### src/rtl/sram_fifo_ctrl.sv
// sram_fifo_ctrl
//   Synchronous FIFO controller that sits in front of a dual-port SRAM with a
//   registered (1-cycle) read port. Generates the SRAM write/read strobes and
//   addresses, and presents a valid/ready push side plus a first-word-fall-
//   through pop side. The SRAM read register acts as the single output stage,
//   so total capacity is DEPTH+1 words.
//
// Ports
//   clk, rstn        clock (rising edge), asynchronous active-low reset
//   clr              synchronous flush: drops all queued words
//   s_valid/s_ready  push handshake, s_data is the pushed word
//   m_valid/m_ready  pop handshake, m_data is the SRAM read data
//   level            words held = SRAM occupancy + output stage
//   sram_*           SRAM write/read strobes, addresses and data
module sram_fifo_ctrl #(
    parameter int WIDTH = 32,
    parameter int DEPTH = 1024,
    localparam int AW = $clog2(DEPTH),
    localparam int CW = $clog2(DEPTH + 1),
    localparam int LW = $clog2(DEPTH + 2)
) (
    input  logic             clk,
    input  logic             rstn,
    input  logic             clr,
    input  logic             s_valid,
    output logic             s_ready,
    input  logic [WIDTH-1:0] s_data,
    output logic             m_valid,
    input  logic             m_ready,
    output logic [WIDTH-1:0] m_data,
    output logic [LW-1:0]    level,
    output logic             sram_wren,
    output logic             sram_rden,
    output logic [AW-1:0]    sram_wr_addr,
    output logic [AW-1:0]    sram_rd_addr,
    output logic [WIDTH-1:0] sram_wr_data,
    input  logic [WIDTH-1:0] sram_rd_data
);

    logic [AW-1:0] wptr, rptr;
    logic [CW-1:0] mem_count;
    logic          vld_q;

    // Pointer increment with wrap at DEPTH-1 (DEPTH need not be a power of 2).
    function automatic logic [AW-1:0] ptr_inc(input logic [AW-1:0] p);
        return (p == AW'(DEPTH - 1)) ? '0 : p + 1'b1;
    endfunction

    // Push acceptance depends only on registered state and clr, never on
    // m_ready. Gating with rstn keeps the SRAM untouched while in reset.
    assign s_ready   = rstn & (mem_count < CW'(DEPTH)) & ~clr;
    assign sram_wren = s_valid & s_ready;

    // A read is issued whenever the output stage is empty or being drained.
    // wptr==rptr only at mem_count 0 (no rden) or DEPTH (no wren), so the
    // SRAM never sees a same-address read and write in one cycle.
    assign sram_rden = rstn & (mem_count != '0) & (~vld_q | m_ready) & ~clr;

    assign sram_wr_addr = wptr;
    assign sram_rd_addr = rptr;
    assign sram_wr_data = s_data;
    assign m_data       = sram_rd_data;
    assign m_valid      = vld_q;
    assign level        = LW'(mem_count) + LW'(vld_q);

    always_ff @(posedge clk or negedge rstn) begin
        if (!rstn) begin
            wptr      <= '0;
            rptr      <= '0;
            mem_count <= '0;
            vld_q     <= 1'b0;
        end else if (clr) begin
            wptr      <= '0;
            rptr      <= '0;
            mem_count <= '0;
            vld_q     <= 1'b0;
        end else begin
            if (sram_wren) wptr <= ptr_inc(wptr);
            if (sram_rden) rptr <= ptr_inc(rptr);
            case ({sram_wren, sram_rden})
                2'b10:   mem_count <= mem_count + 1'b1;
                2'b01:   mem_count <= mem_count - 1'b1;
                default: mem_count <= mem_count;
            endcase
            // A fresh read refills the output stage; otherwise a pop empties it.
            if (sram_rden)          vld_q <= 1'b1;
            else if (vld_q & m_ready) vld_q <= 1'b0;
        end
    end

endmodule

### config.mk
export PLATFORM = ihp-sg13g2
export DESIGN_NAME = sram_fifo_ctrl
export DESIGN_NICKNAME = d
export VERILOG_FILES = /design/src/rtl/sram_fifo_ctrl.sv
export SDC_FILE = /design/constraint.sdc
export NUM_CORES = 1
export LEC_CHECK = 0
export BUFFER_PORTS_ARGS = -buffer_cell sg13g2_buf_2
export CAP_MARGIN = 25
export CORE_UTILIZATION = 25
export CTS_CLUSTER_SIZE = 5
export DETAILED_ROUTE_END_ITERATION = 16
export SYNTH_ARGS = -nofsm -noshare
export SYNTH_HDL_FRONTEND = slang
export SYNTH_SLANG_ARGS = --single-unit
### constraint.sdc
create_clock -name clk -period 2.59 [get_ports clk]
set_input_delay 0.1295 -clock clk [delete_from_list [all_inputs] [get_ports clk]]
set_output_delay 0.1295 -clock clk [all_outputs]
set_load 0.02 [all_outputs]
======== After elaboration in Yosys (flattened, before gate mapping) ========
Index checks and enable logic that the tools add are counted.
storage, ports and cells
  output and inout bits ................... 99
  logic and storage cells ................. 40
  register bits after elaboration ......... 32
  bits of input ports ..................... 69
cells by class
  eq/ne operators ......................... 4
  mux-type cells .......................... 11
  bitwise operators ....................... 10
  add/subtract/negate cells ............... 5
  magnitude comparators ................... 1
  reductions and logical operators ........ 5
operators with widths
  cell                   count
  $mux 10                6
  $pmux 11 s2            1
  $add 10x1->10 const B  2
  $eq 10x10->1 const B   2
  $add 11x1->11          1
  $add 11x1->11 const B  1
  $lt 11x11->1 const B   1
  $mux 11                1
  $reduce_bool 11->1     1
  $sub 11x1->11 const B  1
  $and 1x1->1            7
  $reduce_bool 3->1      2
  $reduce_bool 2->1      2
  $mux 1                 3
  $eq 2x1->1 const B     1
  $eq 2x2->1 const B     1
  $not 1->1              2
  $or 1x1->1             1

======== Depth between registers and ports, before layout ========
Gate-level depths: netlist (run 1).
  depth in word-level cells ............... 7
  depth in mapped cells ................... 8
  gate-level depth less buffers ........... 7

======== Least setup slack after synthesis (run 1) ========
OpenSTA, ideal clock, no wires.
  kind .................................... register to output
  from .................................... reg mem_count[0]
  to ...................................... out level[9]
  path buffers ............................ 2
  slack ................................... 1.298 ns
  data arrival time ....................... 1.163 ns
  stages on the path, launching flop included .. 9
  required time ........................... 2.461 ns
  cells stage by stage .................... dfrbpq_1 > buf_16 > and3_1 > buf_1 > nand2_1 > nor2_1 > nand3_1 > or2_1 > xnor2_1
on the way
  word-level cells in the longest chain between the ends .. 1
ends and longest elaborated chain
  what                    RTL line  text
  start, declared         41        logic [CW-1:0] mem_count;
  start signal, assigned  81        2'b10: mem_count <= mem_count + 1'b1;
  start signal, assigned  82        2'b01: mem_count <= mem_count - 1'b1;
  start signal, assigned  83        default: mem_count <= mem_count;
  $add 11x1->11           64        assign level = LW'(mem_count) + LW'(vld_q);
  end, declared           31        output logic [LW-1:0] level,
Every way passes these cells.

======== Final worst setup path (run 1) ========
  from .................................... reg mem_count[2]
  to ...................................... out level[9]
The elaborated chain is that of the path after synthesis.

==> key figures, run 1 <==
Drt
  – Average wire per standard cell: 26.0 um
  – Final wirelength: 7.18 mm
  – ANT nets after route: 0
  – Vias: 1697
  – Metal4 wire len: 218 um
  – Drt drc: 0
  – DR pass1 iterations: 4
  – 1st-iter DRT viols: 72
  – Vias per Instance: 6.15
  – Metal2 wire length: 3.64 mm
  – DR WL Metal3: 3.33 mm

Worst setup path
  – Worst setup path end: level[9]
  – Worst Setup End Kind: output pin
  – Reg2reg end: sram_rd_addr[3]$_DFFE_PN0P_
  – Req. time, crit path: 2.46 ns
  – R2R Path Start: mem_count[2]$_DFFE_PN0P_
  – Worst path depth: 8
  – Slowest stage cell on the critical path: dfrbpq_1
  – Largest stage delay, worst path: 0.23 ns
  – CP Cell Sequence: buf_1 > and3_1 > nand2_1 > nor2_1 > nand3_1 > or2_1 > xnor2_1 > buf_2
  – Crit path max-delay family: simple AND/OR/NAND/NOR gates
  – Critical path class: reg2out
  – R2R setup slack: 1.08 ns
  – Critical Path Fanout Max: 7
  – Bufs and invs on worst path: 2
  – CP startpoint: mem_count[2]$_DFFE_PN0P_
  – Crit path DAT: 1.65 ns
  – Worst r2r path cells: 8
  – Crit start category: flop

Floorplanning
  – Die Area: 26200 um^2
  – DIE HEIGHT: 162 um
  – Top Ports: 168
  – Die W: 162 um
  – FP Rows: 33
  – Starting Density: 25.5%
  – Core area: 15800 um^2
  – Tap cells: 0

Cells and area
  – Fill cells: 1107
  – Net count, final: 347
  – Ant. Diodes: 0
  – Share of layout cells above drive strength 1: 19.2%
  – Final Util: 25.3%
  – Synth-to-Final Area Change: -0.720%
  – Design area: 4000 um^2
  – Commonest non-fill, non-tap cell in the layout: nor2_1
  – Most frequent cells in the layout: nor2_1, buf_2, dfrbpq_1

Pwr
  – Max rail drop VDD: 6.91 mV
  – Lkg Pwr: 749 nW
  – Power Density: 360 nW/um^2

Hold path
  – Hold Path Depth: 2
  – Min-delay worst type: in2reg

Timing
  – Final Critical Period: 1.78 ns
  – Slew Viols, Final: 0
  – Slew HR: 88.3%
  – Fin crit share: 68.8%
  – Setup Skew: 0.00585 ns
  – TNS Setup: 0 ns
  – RSZ-0062 raised after global routing: false
  – # setup viols final: 0
  – WHS: 0.0593 ns
  – Max frequency: 561 MHz
  – Worst-margin pin slew: 0.293 ns
  – Final Hold Viols: 0
  – Max-fanout violation count: 0

Status
  – Status: completed

Global route
  – Largest net degree at the start of global routing: 9
  – First-pass GRT wire length: 11.1 mm
  – Initial antenna violation count: 0
  – Total track usage: 3.78%
  – Vias in the first global route: 1708
  – Total gr overflow: 0

CTS
  – TritonCTS clock tree: built
  – H-tree depth: 3
  – Number of setup buffers added after CTS: 0
  – CTS-repair resized insts: 0
  – Hold-fix buffers at CTS: 0
  – Worst skew pair latency: 0.23 ns
  – TritonCTS buffer count: 9
  – Clock sinks: 32
  – Max clock buf depth: 2
  – Root buf cell: buf_4
  – CTS clock-pin slew for the worst setup and hold paths: 0.04 ns

Synthesis
  – Yosys warns: 1
  – Area of the mapped netlist: 4030 um^2
  – Seq/Total Area, Yosys: 38.9%
  – Syn Nets: 358
  – Syn Area/Cell: 14.0 um^2
  – Gate Count Post-Synth: 289
  – Flops & latches, synth: 32
  – Cell variety after synth: 30

Flow run
  – Max-cap violation count: 0

Place
  – Final HPWL DP: 5.60 mm
  – Port Buffers: 39
  – Placed cell area: 3870 um^2
  – GPL Wtd Cong: 0.458
==> cells in the mapped netlist <==
cell type	instances	area, um^2
nor2b_1	5	45.4
inv_2	1	7.26
and2_1	5	45.4
a221oi_1	1	14.5
or2_1	2	18.1
a21oi_2	1	14.5
nand3b_1	1	12.7
nand2_1	17	123
nor3_2	1	16.3
a22oi_1	5	54.2
buf_16	1	45.4
buf_1	70	508
nor4_2	2	43.5
o21ai_1	6	54.4
and4_1	3	43.5
nand2b_1	1	9.07
nand4_1	10	109
mux2_1	4	72.6
nand3_1	12	109
nor3_1	8	72.6
buf_8	1	23.6
a21o_1	1	12.7
buf_4	2	29.0
and3_1	3	38.1
xnor2_1	27	392
inv_1	10	54.4
buf_2	1	9.07
xor2_1	11	160
nor2_1	45	327
dfrbpq_1	32	1570
==> flip-flops by register name, indices dropped and copies added (netlist names) <==
register / count
sram_rd_addr: 10
sram_wr_addr: 10
mem_count: 11
m_valid: 1
==> report_power, final <==
group / switching, mW / total, mW / internal (mW)
Combinational: 0.240 / 0.395 / 0.155
Clock: 0.116 / 0.244 / 0.127
Sequential: 0.0559 / 0.801 / 0.745
==> metrics by stage <==
stage               cells  setup WS, ns  total power, mW
finish                276         0.809             1.44
global route          276         0.681             1.52
CTS                   276         0.817             1.45
detailed placement    267          1.09             1.21
global placement      267          1.13             1.20
floorplan             289          1.30             1.16
==> layer usage <==
| metal | vias to the layer above | part of all wire (%) | GRT usage, % |
|---|---|---|---|
| Metal2 | 762 | 51 | 9.16 |
| Metal5 | - | 0 | 0 |
| Metal1 | 876 | - | - |
| Metal4 | 0 | 3.0 | 0.345 |
| Metal3 | 59 | 46 | 6.01 |
==> worst reg2reg max path: stages, from the launching register on <==
cell	delay [ns]
dfrbpq_1	0.22
buf_1	0.15
nor3_2	0.18
nand4_1	0.30
nand2_1	0.18
inv_2	0.11
and4_1	0.12
xnor2_1	0.09
nor2_1	0.05
==> cell families (layout without fill, tap and decap cells) <==
family | after synthesis | after routing | share of synthesized area [%]
AOI/OAI and AO/OA | 14 | 14 | 3.73
xor gates and xnor gates | 38 | 38 | 13.7
buffers and inverters | 86 | 73 | 16.8
DFF | 32 | 32 | 38.9
muxes | 4 | 4 | 1.80
and+or+nand+nor | 115 | 115 | 25.1
==> layout make-up <==
| cell class | count | area [um^2] | share of cell area, % |
|---|---|---|---|
| repair buffers | 53 | 455 | 11.4 |
| inverters | 11 | 61.7 | 1.54 |
| flip-flops and latches | 32 | 1570 | 39.2 |
| clock buffers | 9 | 131 | 3.26 |
| multi-input cells | 171 | 1790 | 44.7 |
==> worst min path at each step <==
stage / from / to / slack [ns]
final: clr / sram_wr_addr[8]$_DFFE_PN0P_ / 0.06
after global routing: clr / sram_wr_addr[8]$_DFFE_PN0P_ / 0.05
after CTS: clr / sram_wr_addr[8]$_DFFE_PN0P_ / 0.05
after detailed placement: sram_rd_data[0] / m_data[0] / 0.26
after global placement: sram_rd_data[0] / m_data[0] / 0.26
after floorplan: rstn / m_valid$_DFFE_PN0P_ / 0.23
Note: power is estimated with default switching activity, not from simulation.
==> run 2, diff against run 1 <==
ABC_AREA = 1   (was not set)
clock period = 1.5 ns   (was 2.59 ns; I/O delays follow)
==> key figures, run 2 <==
Cells and area
  – Area of the multi-input gates: 1870 um^2 (+4.4%)
  – Net count, final: 456 (+31%)
  – Largest register FFs: 11 (unchanged)
  – Finished Layout Cells: 385 (+39%)
  – Ant. Diodes: 0 (unchanged)
  – FF/Latch Area: 1580 um^2 (+1.0%)
  – Most flop-heavy register: mem_count
  – Commonest non-fill, non-tap cell in the layout: buf_1
  – Fill cells: 1107 (unchanged)
  – Share of layout cells above drive strength 1: 31.7% (+12 points)
  – Synth-to-Final Area Change: 16.4%
  – Most frequent cells in the layout: buf_1, buf_2, nor2_1, nand2_1, nand2_2

Place
  – GPL Wtd Cong: 0.478 (+4.2%)
  – Port Buffers: 39 (unchanged)
  – DP Cell Count: 352 (+32%)
  – Final HPWL DP: 6.42 mm (+15%)
  – Setup slack after placement: 0.0193 ns (-1.07 ns)

Timing
  – Slew Viols, Final: 0 (unchanged)
  – # setup viols final: 0 (unchanged)
  – RSZ-0062 raised after global routing: true
  – Slew HR: 90.7% (+2.4 points)
  – Final Critical Period: 1.50 ns
  – Worst-margin pin slew: 0.233 ns (-0.0601 ns)
  – Setup Skew: 0.00648 ns (+0.000633 ns)
  – Fin crit share: 100%
  – Final WS setup: 0.000381 ns (-0.808 ns)
  – Max-fanout violation count: 0 (unchanged)
  – Final Hold Viols: 0 (unchanged)
  – Max frequency: 667 MHz

CTS
  – Root buf cell: buf_4
  – TritonCTS buffer count: 9 (unchanged)
  – Clock sinks: 32 (unchanged)
  – Hold-fix buffers at CTS: 0 (unchanged)
  – H-tree depth: 3 (unchanged)
  – TritonCTS clock tree: built
  – CTS clock-pin slew for the worst setup and hold paths: 0.04 ns (about the same)
  – Worst skew pair latency: 0.22 ns (about the same)
  – Max clock buf depth: 2 (unchanged)

Floorplanning
  – FP Rows: 33 (unchanged)
  – Tap cells: 0 (unchanged)
  – Die W: 163 um (+0.75%)
  – Die Area: 26600 um^2 (+1.5%)
  – Starting Density: 25.8% (+0.30 points)
  – Core area: 15900 um^2 (+0.76%)
  – Top Ports: 168 (unchanged)
  – DIE HEIGHT: 163 um (+0.75%)

Hold path
  – Hold Path Depth: 4 (+2)
  – Min-delay worst type: in2reg

Flow run
  – Max-cap violation count: 0 (unchanged)

Worst setup path
  – Worst r2r path cells: 17 (+9)
  – Crit path DAT: 1.61 ns (-0.04 ns)
  – Critical path class: reg2reg
  – Crit start category: flop
  – Worst Setup End Kind: flop
  – Req. time, crit path: 1.61 ns (-0.85 ns)
  – Critical Path Fanout Max: 8 (+1)

Synthesis
  – Syn Area/Cell: 12.6 um^2 (-9.4%)
  – Cell taking the most area after synthesis: dfrbpq_1
  – Seq/Total Area, Yosys: 38.1% (-0.74 points)
  – Top-area cell type share of the netlist area: 38.1% (-0.74 points)
  – Count leader, synth: buf_1
  – Top cells by area, synth: dfrbpq_1, buf_1, nand2_1
  – Syn Nets: 394 (+10%)
  – Flops & latches, synth: 32 (unchanged)
  – Yosys warns: 1 (unchanged)
  – Primary FF master, synth: dfrbpq_1
  – Cell variety after synth: 26 (-13%)
  – Gate Count Post-Synth: 325 (+12%)
  – Synth cell count leaders: buf_1, nand2_1, dfrbpq_1, nor2_1, inv_1
  – Area of the mapped netlist: 4110 um^2 (+1.9%)

Global route
  – First-pass GRT wire length: 12.5 mm (+12%)
  – Vias in the first global route: 2040 (+19%)
  – Total gr overflow: 0 (unchanged)
  – Total track usage: 4.15% (+0.37 points)
  – Largest net degree at the start of global routing: 9 (unchanged)
  – Initial antenna violation count: 0 (unchanged)

Drt
  – Drt drc: 0 (unchanged)
  – 1st-iter DRT viols: 43 (-40%)
  – Final wirelength: 8.33 mm (+16%)
  – ANT nets after route: 0 (unchanged)
  – DR pass1 iterations: 4 (unchanged)
  – Vias per Instance: 5.36 (-13%)
  – Vias: 2063 (+22%)
  – Average wire per standard cell: 21.6 um (-17%)

Pwr
  – Power Density: 651 nW/um^2 (+81%)
  – Lkg Pwr: 713 nW (-4.8%)
  – Max rail drop VDD: 17.7 mV (+160%)

Status
  – Status: completed
[run 2: logic make-up (layout without fill, tap and decap cells)]
kind of cell | count (synthesis) | count (layout) | share of synthesized area, %
compound gates | 28 | 28 | 6.53
buf+inv | 102 | 162 | 18.5
flops | 32 | 32 | 38.1
xor+xnor | 16 | 16 | 5.65
simple gates | 147 | 147 | 31.2
[run 2: layout make-up]
| class | instances | area share (%) |
|---|---|---|
| clock buffers | 9 | 2.73 |
| inverters | 34 | 4.55 |
| multi-input cells | 191 | 39.0 |
| flip-flops and latches | 32 | 33.1 |
| repair buffers | 119 | 20.6 |
[run 2: worst paths after layout]
kind / slack (ns) / to / start
max: 0.0004 / mem_count[10]$_DFFE_PN0P_ / mem_count[4]$_DFFE_PN0P_
min: 0.07 / mem_count[10]$_DFFE_PN0P_ / clr
max reg2reg: 0.0004 / mem_count[10]$_DFFE_PN0P_ / mem_count[4]$_DFFE_PN0P_
min reg2reg: 0.30 / sram_rd_addr[9]$_DFFE_PN0P_ / sram_rd_addr[9]$_DFFE_PN0P_
max in group asynchronous: 0.35 / sram_rd_addr[6]$_DFFE_PN0P_ / rstn
min in group asynchronous: 0.24 / mem_count[8]$_DFFE_PN0P_ / rstn
[run 2: report_power, final]
group	switching (mW)	internal [mW]
combinational	0.743	0.543
sequential	0.0612	1.35
clock	0.202	0.219
[run 2: worst max-delay path, cell delays in order (launching register included)]
cell	delay [ns]
dfrbpq_1	0.19
inv_2	0.03
nand2_2	0.04
nor2_2	0.05
nand2_2	0.05
nand3_1	0.13
buf_2	0.12
buf_8	0.09
inv_4	0.03
nor2_2	0.04
nor2_2	0.07
nand2_2	0.08
nor3_2	0.11
nand2_2	0.07
nand2_2	0.04
nand3_1	0.10
o21ai_1	0.11
nor2b_1	0.04
[run 2: layer usage]
layer / vias up / GRT usage, % / wire length, um
Metal5: - / 0 / 0
Metal4: 0 / 0.327 / 182
Metal3: 50 / 6.75 / 3560
Metal2: 904 / 9.89 / 4590
Metal1: 1109 / - / -
[run 2: repair_timing]
action	4_1_cts	5_1_grt
setup buffers	0	24
pin swaps	0	15
setup endpoints to repair	4	14
resized for setup	5	31
[run 2: per-stage QoR]
step	setup TNS (ns)	hold slack, ns	power (mW)	area, um^2	utilization [%]
finish	0	0.0711	3.11	4780	30.0
floorplan	0	0.172	2.23	4110	-
CTS	0	0.0607	3.02	4510	28.3
global route	-0.393	0.0565	3.32	4780	30.0
detailed placement	0	0.150	2.58	4360	27.4
global placement	0	0.150	2.57	4360	27.4
==> run 3, diff against run 2 <==
RECOVER_POWER = 100   (was not set)
==> key figures, run 3 (synthesis results as in run 2) <==
Timing
  – RSZ-0062 raised after global routing: true
  – Max frequency: 667 MHz (about the same)
  – Worst-margin pin slew: 0.233 ns (-0.000401 ns)
  – Final Hold Viols: 0 (unchanged)
  – Fin crit share: 100% (about the same)
  – Max-fanout violation count: 0 (unchanged)
  – # setup viols final: 0 (unchanged)
  – Final Critical Period: 1.50 ns (-0.000234 ns)
  – Slew Viols, Final: 0 (unchanged)
  – Setup Skew: 0.00653 ns (+0.0000438 ns)
  – Slew HR: 90.7% (about the same)

Cells and area
  – Final Util: 29.8% (-0.28 points)
  – Ant. Diodes: 0 (unchanged)
  – Most frequent cells in the layout: buf_1, nor2_1, nand2_1
  – Synth-to-Final Area Change: 15.3%
  – Largest register FFs: 11 (unchanged)
  – Finished Layout Cells: 385 (unchanged)
  – Design area: 4740 um^2 (-0.95%)
  – Share of layout cells above drive strength 1: 25.2% (-6.5 points)
  – Fill cells: 1118 (+0.99%)
  – Most flop-heavy register: mem_count
  – Commonest non-fill, non-tap cell in the layout: buf_1
  – FF/Latch Area: 1580 um^2 (unchanged)
  – Area of the multi-input gates: 1870 um^2 (unchanged)
  – Net count, final: 456 (unchanged)

Worst setup path
  – Critical path class: reg2reg
  – Crit path DAT: 1.61 ns (about the same)
  – Crit start category: flop
  – Critical Path Fanout Max: 8 (unchanged)
  – Worst Setup End Kind: flop
  – Req. time, crit path: 1.61 ns (about the same)
  – CP startpoint: mem_count[4]$_DFFE_PN0P_
  – R2R Path Start: mem_count[4]$_DFFE_PN0P_

Global route
  – Metal2 Resource Use GR: 9.89% (unchanged)
  – Vias in the first global route: 2040 (unchanged)
  – Largest net degree at the start of global routing: 9 (unchanged)
  – GR peak layer: Metal2
  – GRT Metal3 Usage: 6.75% (unchanged)
  – Metal4 usage: 0.327% (unchanged)
  – Total track usage: 4.15% (unchanged)
  – Total gr overflow: 0 (unchanged)
  – Initial antenna violation count: 0 (unchanged)
  – First-pass GRT wire length: 12.5 mm (unchanged)

Pwr
  – Comb power frac: 41.1% (-0.2 points)
  – Max rail drop VDD: 17.1 mV (-3.4%)
  – Power Density: 655 nW/um^2 (+0.69%)
  – Lkg Pwr: 712 nW (about the same)
  – Clock group share of total power: 13.6% (about the same)
  – Sw frac: 32.4% (+0.089 points)
  – Internal power: 2.10 mW (-0.40%)
  – Sequential power share: 45.3% (about the same)
  – P_sw: 1.01 mW (about the same)

Floorplanning
  – Die Area: 26600 um^2 (unchanged)
  – DIE HEIGHT: 163 um (unchanged)
  – Tap cells: 0 (unchanged)
  – Top Ports: 168 (unchanged)
  – FP Rows: 33 (unchanged)
  – Core area: 15900 um^2 (unchanged)
  – Starting Density: 25.8% (unchanged)
  – Die W: 163 um (unchanged)

Place
  – DP Cell Count: 352 (unchanged)
  – Placed cell area: 4360 um^2 (unchanged)
  – Final HPWL DP: 6.42 mm (unchanged)
  – Port Buffers: 39 (unchanged)
  – GPL Wtd Cong: 0.478 (unchanged)

CTS
  – TritonCTS buffer count: 9 (unchanged)
  – Worst skew pair latency: 0.22 ns (about the same)
  – TritonCTS clock tree: built
  – Root buf cell: buf_4
  – Clock sinks: 32 (unchanged)
  – Max clock buf depth: 2 (unchanged)
  – H-tree depth: 3 (unchanged)
  – CTS clock-pin slew for the worst setup and hold paths: 0.04 ns (about the same)

Drt
  – Final wirelength: 8.29 mm (-0.54%)
  – Vias: 2065 (+0.097%)
  – Drt drc: 0 (unchanged)
  – Vias per Instance: 5.36 (about the same)
  – DR pass1 iterations: 4 (unchanged)
  – 1st-iter DRT viols: 53 (+23%)
  – ANT nets after route: 0 (unchanged)
  – Average wire per standard cell: 21.5 um (-0.54%)

Hold path
  – Hold Startpoint: clr
  – Min-delay worst type: in2reg

Flow run
  – Max-cap violation count: 0 (unchanged)

Status
  – Status: completed
## run 3: cell types whose count changed in the layout (fill, tap and decap cells not counted)
cell	change
buf_1	+25
buf_2	-25
## run 3: final timing paths
kind | to | slack (ns) | cells past startpoint
max | mem_count[10]$_DFFE_PN0P_ | 0.0006 | 17
min | mem_count[10]$_DFFE_PN0P_ | 0.07 | 4
max reg2reg | mem_count[10]$_DFFE_PN0P_ | 0.0006 | 17
min reg2reg | sram_rd_addr[9]$_DFFE_PN0P_ | 0.30 | 1
max in group asynchronous | sram_rd_addr[6]$_DFFE_PN0P_ | 0.33 | 6
min in group asynchronous | mem_count[8]$_DFFE_PN0P_ | 0.26 | 2
## run 3: what timing repair did
| item | in CTS | in global routing |
|---|---|---|
| hold buffers | 0 | 0 |
| cloned | 0 | 0 |
| pin swaps | 0 | 15 |
| resized for setup | 5 | 31 |
| hold endpoints to repair | 0 | 0 |
| setup endpoints to repair | 4 | 14 |
| setup buffers | 0 | 24 |
## run 3: stage by stage
step / setup slack, ns / setup TNS (ns) / total power [mW] / hold WS (ns)
detailed placement: 0.0193 / 0 / 2.58 / 0.150
CTS: 0.000294 / 0 / 3.02 / 0.0607
finish: 0.000616 / 0 / 3.11 / 0.0710
global placement: 0.0389 / 0 / 2.57 / 0.150
floorplan: 0.0806 / 0 / 2.23 / 0.172
global route: -0.0981 / -0.393 / 3.31 / 0.0565
## run 3: power groups by stage
stage	logic [mW]	clock network (mW)	registers [mW]
finish	1.28	0.423	1.41
global route	1.42	0.477	1.41
CTS	1.19	0.437	1.40
detailed placement	1.17	0	1.41
global placement	1.16	0	1.40
floorplan	0.801	0	1.43
## run 3: final cells by class
type	count	area share (%)
Clock buffer	9	2.76
Multi-Input combinational cell	191	39.4
Sequential cell	32	33.4
Timing Repair Buffer	119	19.9
Inverter	34	4.59
## run 3: critical path, stage by stage (launching register included)
cell      delay, ns
dfrbpq_1       0.19
inv_2          0.03
nand2_2        0.04
nor2_2         0.05
nand2_2        0.05
nand3_1        0.13
buf_2          0.12
buf_8          0.09
inv_4          0.03
nor2_2         0.04
nor2_2         0.07
nand2_2        0.08
nor3_2         0.11
nand2_2        0.07
nand2_2        0.04
nand3_1        0.10
o21ai_1        0.11
nor2b_1        0.04
## run 3: layer usage
layer,vias up,routed length (um)
Metal5,-,0
Metal4,0,179
Metal3,50,3540
Metal2,908,4560
Metal1,1107,-
